**config.mk**
```make
export PLATFORM = asap7
export DESIGN_NAME = hidden_cpu_sequencer
export DESIGN_NICKNAME = d
export VERILOG_FILES = /design/src/rtl/hidden_cpu_sequencer.sv
export SDC_FILE = /design/constraint.sdc
export NUM_CORES = 1
export LEC_CHECK = 0
export CAP_MARGIN = 20
export CORE_MARGIN = 0.5
export CORE_UTILIZATION = 25
export CORNER = WC
export DETAILED_ROUTE_END_ITERATION = 16
export DONT_BUFFER_PORTS = 1
export GPL_ROUTABILITY_DRIVEN = 0
export PLACE_DENSITY = 0.52
export SLEW_MARGIN = 0
export SYNTH_ARGS = -nofsm -noshare
export SYNTH_HDL_FRONTEND = slang
export SYNTH_SLANG_ARGS = --single-unit
```
**constraint.sdc**
```tcl
# times in ps, capacitances in fF
create_clock -name clk -period 1380 [get_ports clk]
set_input_delay 0 -clock clk [delete_from_list [all_inputs] [get_ports clk]]
set_output_delay 0 -clock clk [all_outputs]
set_load 2 [all_outputs]
```
**src/rtl/hidden_cpu_sequencer.sv**
```systemverilog
// Program store and run controller for the HiddenCPU core.
// Optional single-step in HALT: define HIDDEN_SEQ_STEP_EN.
module hidden_cpu_sequencer #(
    parameter int DEPTH      = 16,
    parameter int ADDR_W     = 4,
    parameter int MAX_CYCLES = 200
) (
    input  logic       clk,
    input  logic       rst,
    input  logic       load_valid,
    output logic       load_ready,
    input  logic [5:0] load_data,
    input  logic       load_last,
    input  logic       start,
    input  logic       halt_req,
    input  logic       step,
    input  logic [7:0] pc_in,
    output logic [5:0] instr,
    output logic       cpu_rst,
    output logic       cpu_clk_en,
    output logic       busy,
    output logic       done,
    output logic       timeout,
    output logic [7:0] cycles
);

    localparam int PTR_W = ADDR_W + 1;
    localparam logic [7:0] MAXC = 8'(MAX_CYCLES);

    typedef enum logic [2:0] {
        IDLE, RESET_CORE, RUN, HALT, DONE
    } state_t;

    state_t           state;
    logic [5:0]       mem [DEPTH];
    logic [PTR_W-1:0] wr_ptr;
    logic [PTR_W-1:0] prog_len;

    logic load_fire, pc_end, at_max, run_go, step_req, step_go;

    assign load_ready = (state == IDLE || state == DONE)
                      && (wr_ptr < PTR_W'(DEPTH));
    assign load_fire  = load_valid && load_ready;
    assign pc_end     = pc_in >= 8'(prog_len);
    assign at_max     = cycles == MAXC;
    assign run_go     = (state == RUN) && !pc_end && !at_max && !halt_req;

`ifdef HIDDEN_SEQ_STEP_EN
    // a resume request wins over a step on the same cycle
    assign step_req = (state == HALT) && step && !(start && !halt_req);
`else
    logic step_unused;
    assign step_unused = step;
    assign step_req    = 1'b0;
`endif

    assign step_go    = step_req && !pc_end && !at_max;
    assign cpu_rst    = state == RESET_CORE;
    assign cpu_clk_en = cpu_rst || run_go || step_go;
    assign instr      = (state == RUN || state == HALT || state == DONE)
                      ? mem[pc_in[ADDR_W-1:0]] : 6'b0;

    always_ff @(posedge clk) begin
        if (load_fire)
            mem[wr_ptr[ADDR_W-1:0]] <= load_data;
    end

    always_ff @(posedge clk or negedge rst) begin
        if (!rst) begin
            state    <= IDLE;
            wr_ptr   <= '0;
            prog_len <= '0;
            cycles   <= '0;
            timeout  <= 1'b0;
            busy     <= 1'b0;
            done     <= 1'b0;
        end else begin
            if (load_fire) begin
                if (load_last || wr_ptr == PTR_W'(DEPTH - 1)) begin
                    prog_len <= wr_ptr + 1'b1;
                    wr_ptr   <= '0;
                end else begin
                    wr_ptr <= wr_ptr + 1'b1;
                end
            end
            if ((run_go || step_go) && cycles != 8'hff)
                cycles <= cycles + 1'b1;
            unique case (state)
                IDLE, DONE: begin
                    if (start && prog_len != '0) begin
                        state   <= RESET_CORE;
                        busy    <= 1'b1;
                        done    <= 1'b0;
                        cycles  <= '0;
                        timeout <= 1'b0;
                    end
                end
                RESET_CORE: state <= RUN;
                RUN: begin
                    if (pc_end || at_max) begin
                        state   <= DONE;
                        busy    <= 1'b0;
                        done    <= 1'b1;
                        timeout <= !pc_end;
                    end else if (halt_req) begin
                        state <= HALT;
                    end
                end
                HALT: begin
                    if (!halt_req && start) begin
                        state <= RUN;
                    end else if (step_req && (pc_end || at_max)) begin
                        state   <= DONE;
                        busy    <= 1'b0;
                        done    <= 1'b1;
                        timeout <= !pc_end;
                    end
                end
                default: state <= IDLE;
            endcase
        end
    end

endmodule

```
# [Yosys cells after proc, flatten, opt, wreduce, memory -nomap -nowiden]
# Memories as Yosys holds them, arrays and structs flattened.
# Cells that the tools add are included.
[totals] reg_bits=24 latchBits=0 ram_bits=96 rom_bits=0 output_inout_bits=20 elab_cells=67 mem_count=1
[mem_list] memory="mem" words=16 word_bits=6 rd=1 rd_ports_with_merged_regs=0 write_ports=1 line="35" source="logic [5:0] mem [DEPTH];"
[op_classes] add_sub_neg=2 n_mul=0 div=0 order_cmp=2 eq_ne=11 shifts=0 n_mux=20 n_bitwise=0 reduce_logical=24
[ops] operator="$mux 8" count=3
[ops] operator="$mux 3" count=4
[ops] operator="$pmux 3 s4" count=1
[ops] operator="$add 8x1->8 const B" count=1
[ops] operator="$eq 8x8->1 const B" count=1
[ops] operator="$ge 8x5->1" count=1
[ops] operator="$logic_and 1x1->1" count=8
[ops] operator="$ne 8x8->1 const B" count=1
[ops] operator="$mux 1" count=7
[ops] operator="$eq 3x2->1 const B" count=2
[ops] operator="$logic_or 1x1->1" count=6
[ops] operator="$mux 6" count=1
[ops] operator="$pmux 1 s2" count=3
[ops] operator="$reduce_and 3->1" count=2
[ops] operator="$add 5x1->5 const B" count=1
[ops] operator="$eq 5x4->1 const B" count=1
[ops] operator="$lt 5x5->1 const B" count=1
[ops] operator="$mux 5" count=1
[ops] operator="$reduce_bool 5->1" count=1
[ops] operator="$ne 2x1->1 const B" count=2
[ops] operator="$eq 3x1->1 const B" count=1
[ops] operator="$eq 3x3->1 const B" count=1
[ops] operator="$logic_not 1->1" count=3
[ops] operator="$logic_not 3->1" count=1
[ops] operator="5 further kinds" count=5

# [Longest topological paths before layout]
# Gate-level depths: netlist of the first run.
[logic_depth] depth_word=9 depth_mapped=8 depth_no_buf=6

# [Worst setup path before layout of the first run]
# Ideal clock, no wire load.
[synth_path] path_kind="register to register" from="register prog_len[3]" to="register cycles[4]" setup_ps=35.4 arrival_time_ps=436.1 t_required_ps=1344.6 setup_slack_ps=908.5 stages_incl_launch_ff=7 path_buffers=0 path_cell_list="DFFASRHQNx1 > XNOR2x1 > OR5x1 > AO32x1 > AND5x2 > NAND3x1 > AND3x2"
[synth_between] elab_chain_len=9 elab_cells_between_ends=11
[synth_lines] element="start, declared" line="37" source="logic [PTR_W-1:0] prog_len;"
[synth_lines] element="start signal, assigned" line="80" source="prog_len <= wr_ptr + 1'b1;"
[synth_lines] element="$ge 8x5->1" line="44" source="assign pc_end = pc_in >= 8'(prog_len);"
[synth_lines] element="$logic_not 1->1"
[synth_lines] element="$logic_and 1x1->1 (3 in a row)" line="46" source="assign run_go = (state == RUN) && !pc_end && !at_max && !halt_req;"
[synth_lines] element="$logic_and 1x1->1" line="86" source="if ((run_go || step_go) && cycles != 8'hff)"
[synth_lines] element="$mux 8" line="86"
[synth_lines] element="$mux 8" line="90" source="if (start && prog_len != '0) begin"
[synth_lines] element="$mux 8 *" line="88" source="unique case (state)"
[synth_lines] element="end signal, assigned" line="87" source="cycles <= cycles + 1'b1;"
[synth_lines] element="end, declared" line="24" source="output logic [7:0] cycles"
# Mark *: on every way between the ends. The rest lies on a longest branch, timed or not.
# A chain may end at the register's enable or synchronous reset.

# [Worst setup path in the final report of the first run]
[layout_path] from="register prog_len[3]" to="output port cpu_clk_en"
[layout_between] elab_chain_len=6
[layout_lines] element="$ge 8x5->1" line="44"
[layout_lines] element="$logic_not 1->1"
[layout_lines] element="$logic_and 1x1->1 (3 in a row)" line="46"
[layout_lines] element="$logic_or 1x1->1" line="59" source="assign cpu_clk_en = cpu_rst || run_go || step_go;"
[layout_lines] element="end, declared" line="20" source="output logic cpu_clk_en,"
# No other way between the ends.

==> results of run 1 <==
Yosys cell counts (all sizes together):
library cell / count / area [µm²]
OR2: 2 / 0.175
AO21: 110 / 9.64
OR3: 29 / 2.54
OA211: 49 / 5.72
AND3: 31 / 2.76
NAND2: 60 / 5.25
BUF: 48 / 4.02
NOR3: 1 / 0.160
AND2: 15 / 1.31
AOI221: 1 / 0.204
NAND3: 2 / 0.321
AO32: 3 / 0.350
TIEHI: 1 / 0.0437
XNOR2: 5 / 0.831
AOI22: 2 / 0.292
DFFASRHQN: 24 / 9.10
INV: 79 / 3.46
NOR2: 106 / 9.27
AOI211: 1 / 0.175
DFFHQN: 96 / 28.0
AND5: 4 / 0.642
OR4: 1 / 0.102
OA21: 12 / 1.22
OAI21: 3 / 0.350
OR5: 4 / 0.467
AND4: 6 / 0.612
AOI21: 3 / 0.350
routing by layer:
metal | part of all wire (%) | routed length (µm) | up-vias
M4 | 6.8 | 122 | 33
M6 | 0 | 0 | 0
M7 | 0 | 0 | -
M3 | 46 | 828 | 223
M2 | 45 | 802 | 3346
M5 | 2.0 | 35 | 0
M1 | - | - | 2438
registers in the layout, indices dropped and copies added (netlist names):
signal    count
prog_len      5
timeout       1
wr_ptr        5
state         3
mem          96
busy          1
cycles        8
done          1
power breakdown:
part	total [µW]	leakage, µW	internal (µW)	switching [µW]
logic	75.6	0.623	41.9	33.1
clock network	103	0.123	65.9	37.2
registers	126	0.363	110	15.8
total	305	1.11	218	86.1
layout make-up:
cell class | instances | area share, %
tie cells | 24 | 1.04
multi-input cells | 450 | 42.4
well taps | 138 | 4.00
flip-flops and latches | 120 | 36.8
inverters | 79 | 3.43
clock buffers | 24 | 5.24
clock inverters | 8 | 1.38
repair buffers | 78 | 5.65
kinds of logic after synthesis:
family / count (synthesis) / synth area share, %
AO/OA/AOI/OAI: 184 / 20.9
XOR/XNOR: 5 / 0.951
buffers and inverters: 127 / 8.56
flip-flops: 120 / 42.5
other: 1 / 0.0501
AND/OR/NAND/NOR: 261 / 27.0
metrics by stage:
step	instances	power [µW]	cell area, µm²	utilization (%)
after global routing	921	316	101	29.0
after global placement	811	196	88.4	25.5
after floorplan	721	195	88.4	-
after detailed placement	811	196	88.4	25.5
final	921	305	101	29.0
after CTS	921	307	101	29.0
worst max-delay path: stages, from the launching register on:
cell	delay (ps)
DFFASRHQNx1	128
XNOR2x1	49
OR5x1	69
AO32x1	64
NAND3x1	45
NOR2x1	27
OR2x2	43
worst min-delay path by stage:
| stage | to | cells past startpoint | slack (ps) | from |
|---|---|---|---|---|
| final | mem[8][5] | 6 | 14 | load_data[5] |
| after global routing | mem[8][5] | 6 | 9 | load_data[5] |
| after CTS | mem[8][5] | 6 | 10 | load_data[5] |
| after detailed placement | cycles[2] | 0 | -28 | rst |
| after global placement | cycles[1] | 0 | -28 | rst |
| after floorplan | busy | 0 | -28 | rst |
==> impl_metrics.yaml, run 1 <==
sta:
  layout_setup_ws_ps: 831
  hold_viol: 0
  finalClockSkew_ps: 7.14
  slew_headroom_pct: 21.1
  worstMarginPinSlew_ps: 252
  period_minus_slack_ps: 549
  setup_tns_ps: 0
  max_freq_mhz: 1820
  rsz0062_at_grt: "no"
  slew_viol_final: 0
  min_period_over_period_pct: 39.8
  whs_ps: 14.2
  setup_viol: 0
routing:
  num_vias: 6040
  drc: 0
  drt_iter0_markers: 84
  dr.pass1.iters: 4
  totalWireLength_um: 1790
  avgViaCountPerCell: 6.56
  wl_per_cell_um: 1.94
  drtAntennaViolNets: 0
critical_path:
  critPathKind: "reg2out"
  critPathLaunch: "prog_len[3]"
  cp_data_required_time_ps: 1380
  crit_arrival_ps: 549
  cp-endpoint: "cpu_clk_en"
  r2r_setup_slack_ps: 853
  end_kind: "primary output"
  r2r-end: "mem[2][0]"
  critPathMaxFanout: 5
  ff2ff_path_depth: 6
  worstSetupStartpointType: "register"
  r2r_start: "state[0]"
clocking:
  cts_resized: 0
  cts_setup_buffers: 0
  numCtsBuffers: 17
  hold_buffers: 78
  clkTransAtPathRegs_ps: 24
  insertion_delay_ps: 122
  htree_levels: 4
  cts_tree: "done"
  root_buffer: "BUFx4"
  cts.sinks: 120
  cts.path.max_buffers: 2
global_routing:
  gr-total-overflow: 0
  busiest_layer: "M2"
  m4_usage_pct: 1.88
  grt_pass1_vias: 5570
  grt_usage_pct: 5.86
  grt_start_max_net_pins: 98
  grt_use_m2_pct: 13.9
  grtUsagem3_pct: 11.4
  grt_pass1_wl_um: 2820
logic_synthesis:
  synth.distinct_cells: 35
  yosysSeqAreaShare_pct: 42.5
  synth_cells: 698
  syn_area_um2: 87.3
  synth_warnings: 1
  avgSynthCellArea_um2: 0.125
  ys_ff_latch: 120
layout:
  diodes: 0
  area.growth.synth_to_final_pct: 15.3
  layout_common_cells: "109 x AO21x1, 106 x NOR2x1, 96 x DFFHQNx1, 79 x INVx1, 79 x BUFx2"
  multi_input_area_um2: 42.7
  layout.nets: 791
  final_common_cell: "AO21x1"
  fill_cells: 1587
  register_area_um2: 37.1
  final_layout_size_suffix_gt1_share_pct: 25.0
floorplan:
  dieArea_um2: 388
  fp.coreArea_um2: 347
  start_util_pct: 25.2
  die_x_um: 19.7
  num_rows: 69
  die_h_um: 19.7
  ios: 41
run_status:
  status: "finished, final reports clean"
power:
  ir_drop_mv: 0.976
  p_per_area_mw_per_mm2: 3030
  p_leak_uw: 1.11
place:
  post-place-ws_ps: 852
  port_buffers: 0
  hpwl_um: 1100
flow_run:
  drv_cap: 0
worst_hold_path:
  hold_class: "in2reg"
(Power assumes the default switching activity.)
==> inputs of run 2 (changes only) <==
Clock period 1380 ps to 530 ps, I/O delays scaled along.
==> run 2 against run 1 <==
  * Clock skew is 0.13 ps higher
  * Global-route usage is 0.065 points lower
  * Setup slack worse by 820 ps
  * Via count is 0.63% higher
  * Sequential share of layout area is 0.29 points lower
  * Routed wire length is 0.78% higher
  * Cell count is 1.1% higher
  * Clock power is 140% higher
  * Critical path type unchanged
  * Largest power group unchanged
  * Highest routed layer unchanged
==> impl_metrics.yaml, run 2 (same netlist as run 1, synthesis figures left out) <==
critical_path:
  ff2ff_path_depth: 8
  max_stage_delay_ps: 91
  critPathKind: "reg2out"
  critPathMaxFanout: 4
  path_cells: "XNOR2x2 > OR5x1 > AO32x1 > NAND3x1 > NOR2x1 > OR2x2"
  r2r_setup_slack_ps: 17
  crit_arrival_ps: 519
  slowest_stage: "DFFASRHQNx1"
  end_kind: "primary output"
  worstSetupStartpointType: "register"
  r2r-end: "mem[5][1]"
  r2r_start: "wr_ptr[4]"
  cp_data_required_time_ps: 530
floorplan:
  die_x_um: 19.7
  num_rows: 69
  fp.coreArea_um2: 347
  die_h_um: 19.7
  dieArea_um2: 388
  start_util_pct: 25.2
  ios: 41
sta:
  worstMarginPinSlew_ps: 250
  max_freq_mhz: 1930
  slew_viol_final: 0
  setup_tns_ps: 0
  hold_viol: 0
  finalClockSkew_ps: 7.27
  setup_viol: 0
  rsz0062_at_grt: "yes"
  layout_setup_ws_ps: 11.2
  slew_headroom_pct: 21.8
  period_minus_slack_ps: 519
  min_period_over_period_pct: 97.9
routing:
  drt_iter0_markers: 107
  totalWireLength_um: 1800
  drtAntennaViolNets: 0
  num_vias: 6078
  avgViaCountPerCell: 6.53
  drc: 0
  dr.pass1.iters: 4
  wl_per_cell_um: 1.94
place:
  post-place-ws_ps: 36.3
  hpwl_um: 1110
  placedInstanceArea_um2: 88.9
  dpl.cell_count: 819
  port_buffers: 0
global_routing:
  grt_start_max_net_pins: 98
  grt_pass1_vias: 5405
  grt_usage_pct: 5.79
  gr-total-overflow: 0
  grt_pass1_wl_um: 2790
power:
  ir_drop_mv: 2.89
  p_per_area_mw_per_mm2: 7710
  p_leak_uw: 1.12
  power.total_uw: 782
layout:
  largest_reg_flops: 96
  final_common_cell: "AO21x1"
  layoutNonFillerInstCount: 931
  diodes: 0
  final_layout_size_suffix_gt1_share_pct: 26.0
  layout_common_cells: "109 x AO21x1, 106 x NOR2x1, 96 x DFFHQNx1, 87 x BUFx2, 79 x INVx1"
  area.growth.synth_to_final_pct: 16.2
  layout.nets: 801
  fin_area_um2: 101
clocking:
  clkTransAtPathRegs_ps: 23
  insertion_delay_ps: 124
  numCtsBuffers: 17
  cts.path.max_buffers: 2
  htree_levels: 4
  cts_tree: "done"
  root_buffer: "BUFx4"
  cts.sinks: 120
worst_hold_path:
  min_delay_path_depth: 4
  min_to: "mem[5][2]"
  hp-start: "load_data[2]"
  hold_class: "in2reg"
flow_run:
  drv_cap: 0
run_status:
  status: "finished, final reports clean"
==> run 2: cell types whose count changed in the layout (fill, tap and decap cells not counted) <==
cell / previous run / this run
CKINVDCx6p67: 0 / 2
BUFx3: 0 / 1
AND3x4: 0 / 1
INVx5: 2 / 5
BUFx2: 79 / 87
AND2x4: 0 / 3
CKINVDCx5p33: 3 / 2
BUFx24: 3 / 2
BUFx10: 18 / 16
AND3x2: 3 / 2
AND2x2: 15 / 12
==> run 2: where the power goes <==
group	total, µW	switching, µW	internal, µW
clock	252	104	148
sequential	323	35.6	287
combinational	208	93.4	114
total	782	233	549
==> run 2: final cells by class <==
class,count,area (µm²)
Multi-Input combinational cell,450,43.0
Inverter,79,3.46
Sequential cell,120,37.1
Timing Repair Buffer,88,6.43
Tie cell,24,1.05
Clock buffer,20,4.36
Tap cell,138,4.02
Fill cell,1599,246
Clock inverter,12,2.07
==> run 2: what timing repair did <==
item	4_1_cts	5_1_grt
gates resized for setup	0	4
hold buffers	71	2
setup endpoints to repair	1	6
endpoints found under the hold margin	143	3
setup buffers	5	2
pin swaps	2	6
==> run 2: how the worst max path moves through the flow <==
stage / start / to / cells after the start
after floorplan: prog_len[3] / cycles[4] / 6
after global placement: prog_len[3] / cycles[4] / 6
after detailed placement: prog_len[3] / cycles[4] / 6
after CTS: cycles[6] / cpu_clk_en / 6
after global routing: prog_len[2] / cpu_clk_en / 6
final: prog_len[2] / cpu_clk_en / 6
==> run 2: per-layer routing <==
| metal | vias up | wire [µm] | track usage, % |
|---|---|---|---|
| M5 | 0 | 28 | 1.34 |
| M4 | 28 | 119 | 2.05 |
| M6 | 0 | 0 | 0 |
| M7 | - | 0 | 0 |
| M2 | 3400 | 817 | 13.9 |
| M1 | 2459 | - | - |
| M3 | 191 | 837 | 11.0 |
==> run 2: stage by stage <==
| stage | hold slack (ps) | util, % |
|---|---|---|
| after floorplan | -28.2 | - |
| after global placement | -27.8 | 25.6 |
| after detailed placement | -27.7 | 25.6 |
| after CTS | 0.139 | 29.1 |
| after global routing | 0.240 | 29.2 |
| final | 1.80 | 29.2 |
==> run 2: critical path, delay by kind of cell (launching register included) <==
family                    cells  cell delay (ps)
AOI/OAI and AO/OA             1               64
xor gates and xnor gates      1               62
DFF                           1               91
and+or+nand+nor               4              178
==> inputs of run 3 (changes only) <==
Settings changed: CORE_UTILIZATION 25 to 63, PLACE_DENSITY 0.52 to 0.92.
==> run 3 against run 2 <==
  * The flow now finishes with violations (setup timing)
  * Sequential power hardly changed
  * Clock skew is 0.21 ps lower
  * Final area is 2.7% lower
  * Sequential cell count stayed put
  * Global-route usage is 7.7 points higher
  * Fmax is 2.9% lower
  * Setup slack worse by 15 ps
  * Register-to-register slack worse by 2 ps
  * Cell count is 6.0% lower
  * Sequential share of layout area is 1.0 points higher
  * Die area is 58% lower
  * Largest cell class unchanged
==> impl_metrics.yaml, run 3 (same netlist as run 1, synthesis figures left out) <==
run_status:
  status: "finished, violations left"
  violations: "setup timing"
place:
  placedInstanceArea_um2: 87.2
  hpwl_um: 1020
  dpl.cell_count: 764
  post-place-ws_ps: 32.5
  port_buffers: 0
routing:
  avgViaCountPerCell: 7.30
  dr.pass1.iters: 4
  drc: 0
  totalWireLength_um: 1730
  num_vias: 6385
  drtAntennaViolNets: 0
  wl_per_cell_um: 1.98
  drt_iter0_markers: 162
sta:
  setup_tns_ps: -4.22
  slew_viol_final: 0
  min_period_over_period_pct: 101
  rsz0062_at_grt: "yes"
  finalClockSkew_ps: 7.06
  slew_headroom_pct: 31.7
  hold_viol: 0
  worstMarginPinSlew_ps: 219
  layout_setup_ws_ps: -4.22
  period_minus_slack_ps: 534
  max_freq_mhz: 1870
  setup_viol: 1
global_routing:
  grt_use_m2_pct: 28.9
  grt_start_max_net_pins: 98
  busiest_layer: "M2"
  m4_usage_pct: 5.04
  grtUsagem3_pct: 28.5
  gr-total-overflow: 0
  grt_usage_pct: 13.5
  grt_pass1_vias: 5957
  grt_pass1_wl_um: 2790
critical_path:
  cp_top_family: "simple AND/OR/NAND/NOR gates"
  end_kind: "primary output"
  worstSetupStartpointType: "register"
  path_buf_inv: 0
  critPathMaxFanout: 4
  crit_arrival_ps: 534
  r2r-end: "cycles[4]"
  slowest_stage: "DFFASRHQNx1"
  r2r_setup_slack_ps: 15
  cp_data_required_time_ps: 530
  max_stage_delay_ps: 91
  path_cells: "XNOR2x2 > OR5x1 > AO32x1 > NAND3x1 > NOR2x1 > OR2x2"
  ff2ff_path_depth: 7
  r2r_start: "prog_len[2]"
  critPathKind: "reg2out"
clocking:
  cts.path.max_buffers: 2
  insertion_delay_ps: 123
  cts_tree: "done"
  cts.sinks: 120
  root_buffer: "BUFx4"
  htree_levels: 4
  clkTransAtPathRegs_ps: 21
  numCtsBuffers: 17
layout:
  layout.nets: 798
  layoutNonFillerInstCount: 875
  fin_area_um2: 98.7
  fill_cells: 555
  fin_util_pct: 72.6
  diodes: 0
  area.growth.synth_to_final_pct: 13.0
  multi_input_area_um2: 42.7
  final_common_cell: "AO21x1"
  register_area_um2: 37.1
  largest_reg_flops: 96
  final_layout_size_suffix_gt1_share_pct: 25.6
  layout_common_cells: "109 x AO21x1, 106 x NOR2x1, 96 x DFFHQNx1, 86 x BUFx2, 79 x INVx1"
floorplan:
  dieArea_um2: 163
  die_h_um: 12.8
  ios: 41
  die_x_um: 12.8
  fp.coreArea_um2: 136
  start_util_pct: 64.2
  num_rows: 43
power:
  p_leak_uw: 1.11
  ir_drop_mv: 3.38
  p_per_area_mw_per_mm2: 7980
worst_hold_path:
  hold_class: "in2reg"
  min_delay_path_depth: 4
  hp-start: "load_data[3]"
  min_to: "mem[10][3]"
flow_run:
  drv_cap: 0
==> run 3: cell count changes in the layout (fill, tap and decap cells not counted), moves of 2 or more <==
cell	before	now
CKINVDCx5p33	2	0
INVx5	5	0
BUFx10	16	19
AND2x4	3	0
CKINVDCx6p67	2	0
AND2x2	12	15
BUFx4f	1	4
==> run 3: what timing repair did <==
item / 4_1_cts / 5_1_grt
setup buffers: 6 / 3
hold endpoints to repair: 143 / 1
setup endpoints to repair: 1 / 1
gates resized for setup: 0 / 0
hold buffers: 70 / 1
pin swaps: 2 / 6
==> run 3: worst max-delay path by stage <==
| stage | start | end | slack (ps) | cells after the start |
|---|---|---|---|---|
| 2_1_floorplan | prog_len[3] | cycles[4] | 59 | 6 |
| 3_3_place_gp | prog_len[3] | cycles[4] | 41 | 6 |
| 3_5_place_dp | prog_len[3] | cycles[4] | 33 | 6 |
| 4_1_cts | prog_len[1] | cpu_clk_en | 4 | 6 |
| 5_1_grt | prog_len[1] | cpu_clk_en | -19 | 6 |
| 6_report | prog_len[2] | cpu_clk_en | -4 | 6 |
==> run 3: routing by layer <==
metal  routed length, µm  up-vias
M1                     -     2452
M2                   546     3385
M3                   904      491
M4                   242       57
M5                    36        0
M6                     0        0
M7                     0        -
==> run 3: tightest hold or removal path: stages <==
cell	delay, ps
BUFx2	23
BUFx2	27
BUFx2	52
AO21x1	43
==> run 3: per-stage QoR <==
stage	total power [µW]	hold WS, ps
6_report	788	2.46
4_1_cts	781	0.363
3_3_place_gp	508	-27.6
5_1_grt	809	1.59
3_5_place_dp	513	-27.8
2_1_floorplan	506	-28.2
==> run 3: layout make-up <==
cell class | instances | area share, %
Multi-Input combinational cell | 450 | 43.3
Sequential cell | 120 | 37.6
Timing Repair Buffer | 85 | 6.29
Clock buffer | 28 | 5.54
Inverter | 79 | 3.50
Tap cell | 86 | 2.54
Tie cell | 24 | 1.06
Clock inverter | 3 | 0.222
==> run 3: where the power goes <==
group	total (µW)	internal [µW]	switching, µW
Sequential	326	287	39.1
Clock	251	167	84.0
Combinational	210	114	95.3
Total	788	568	218
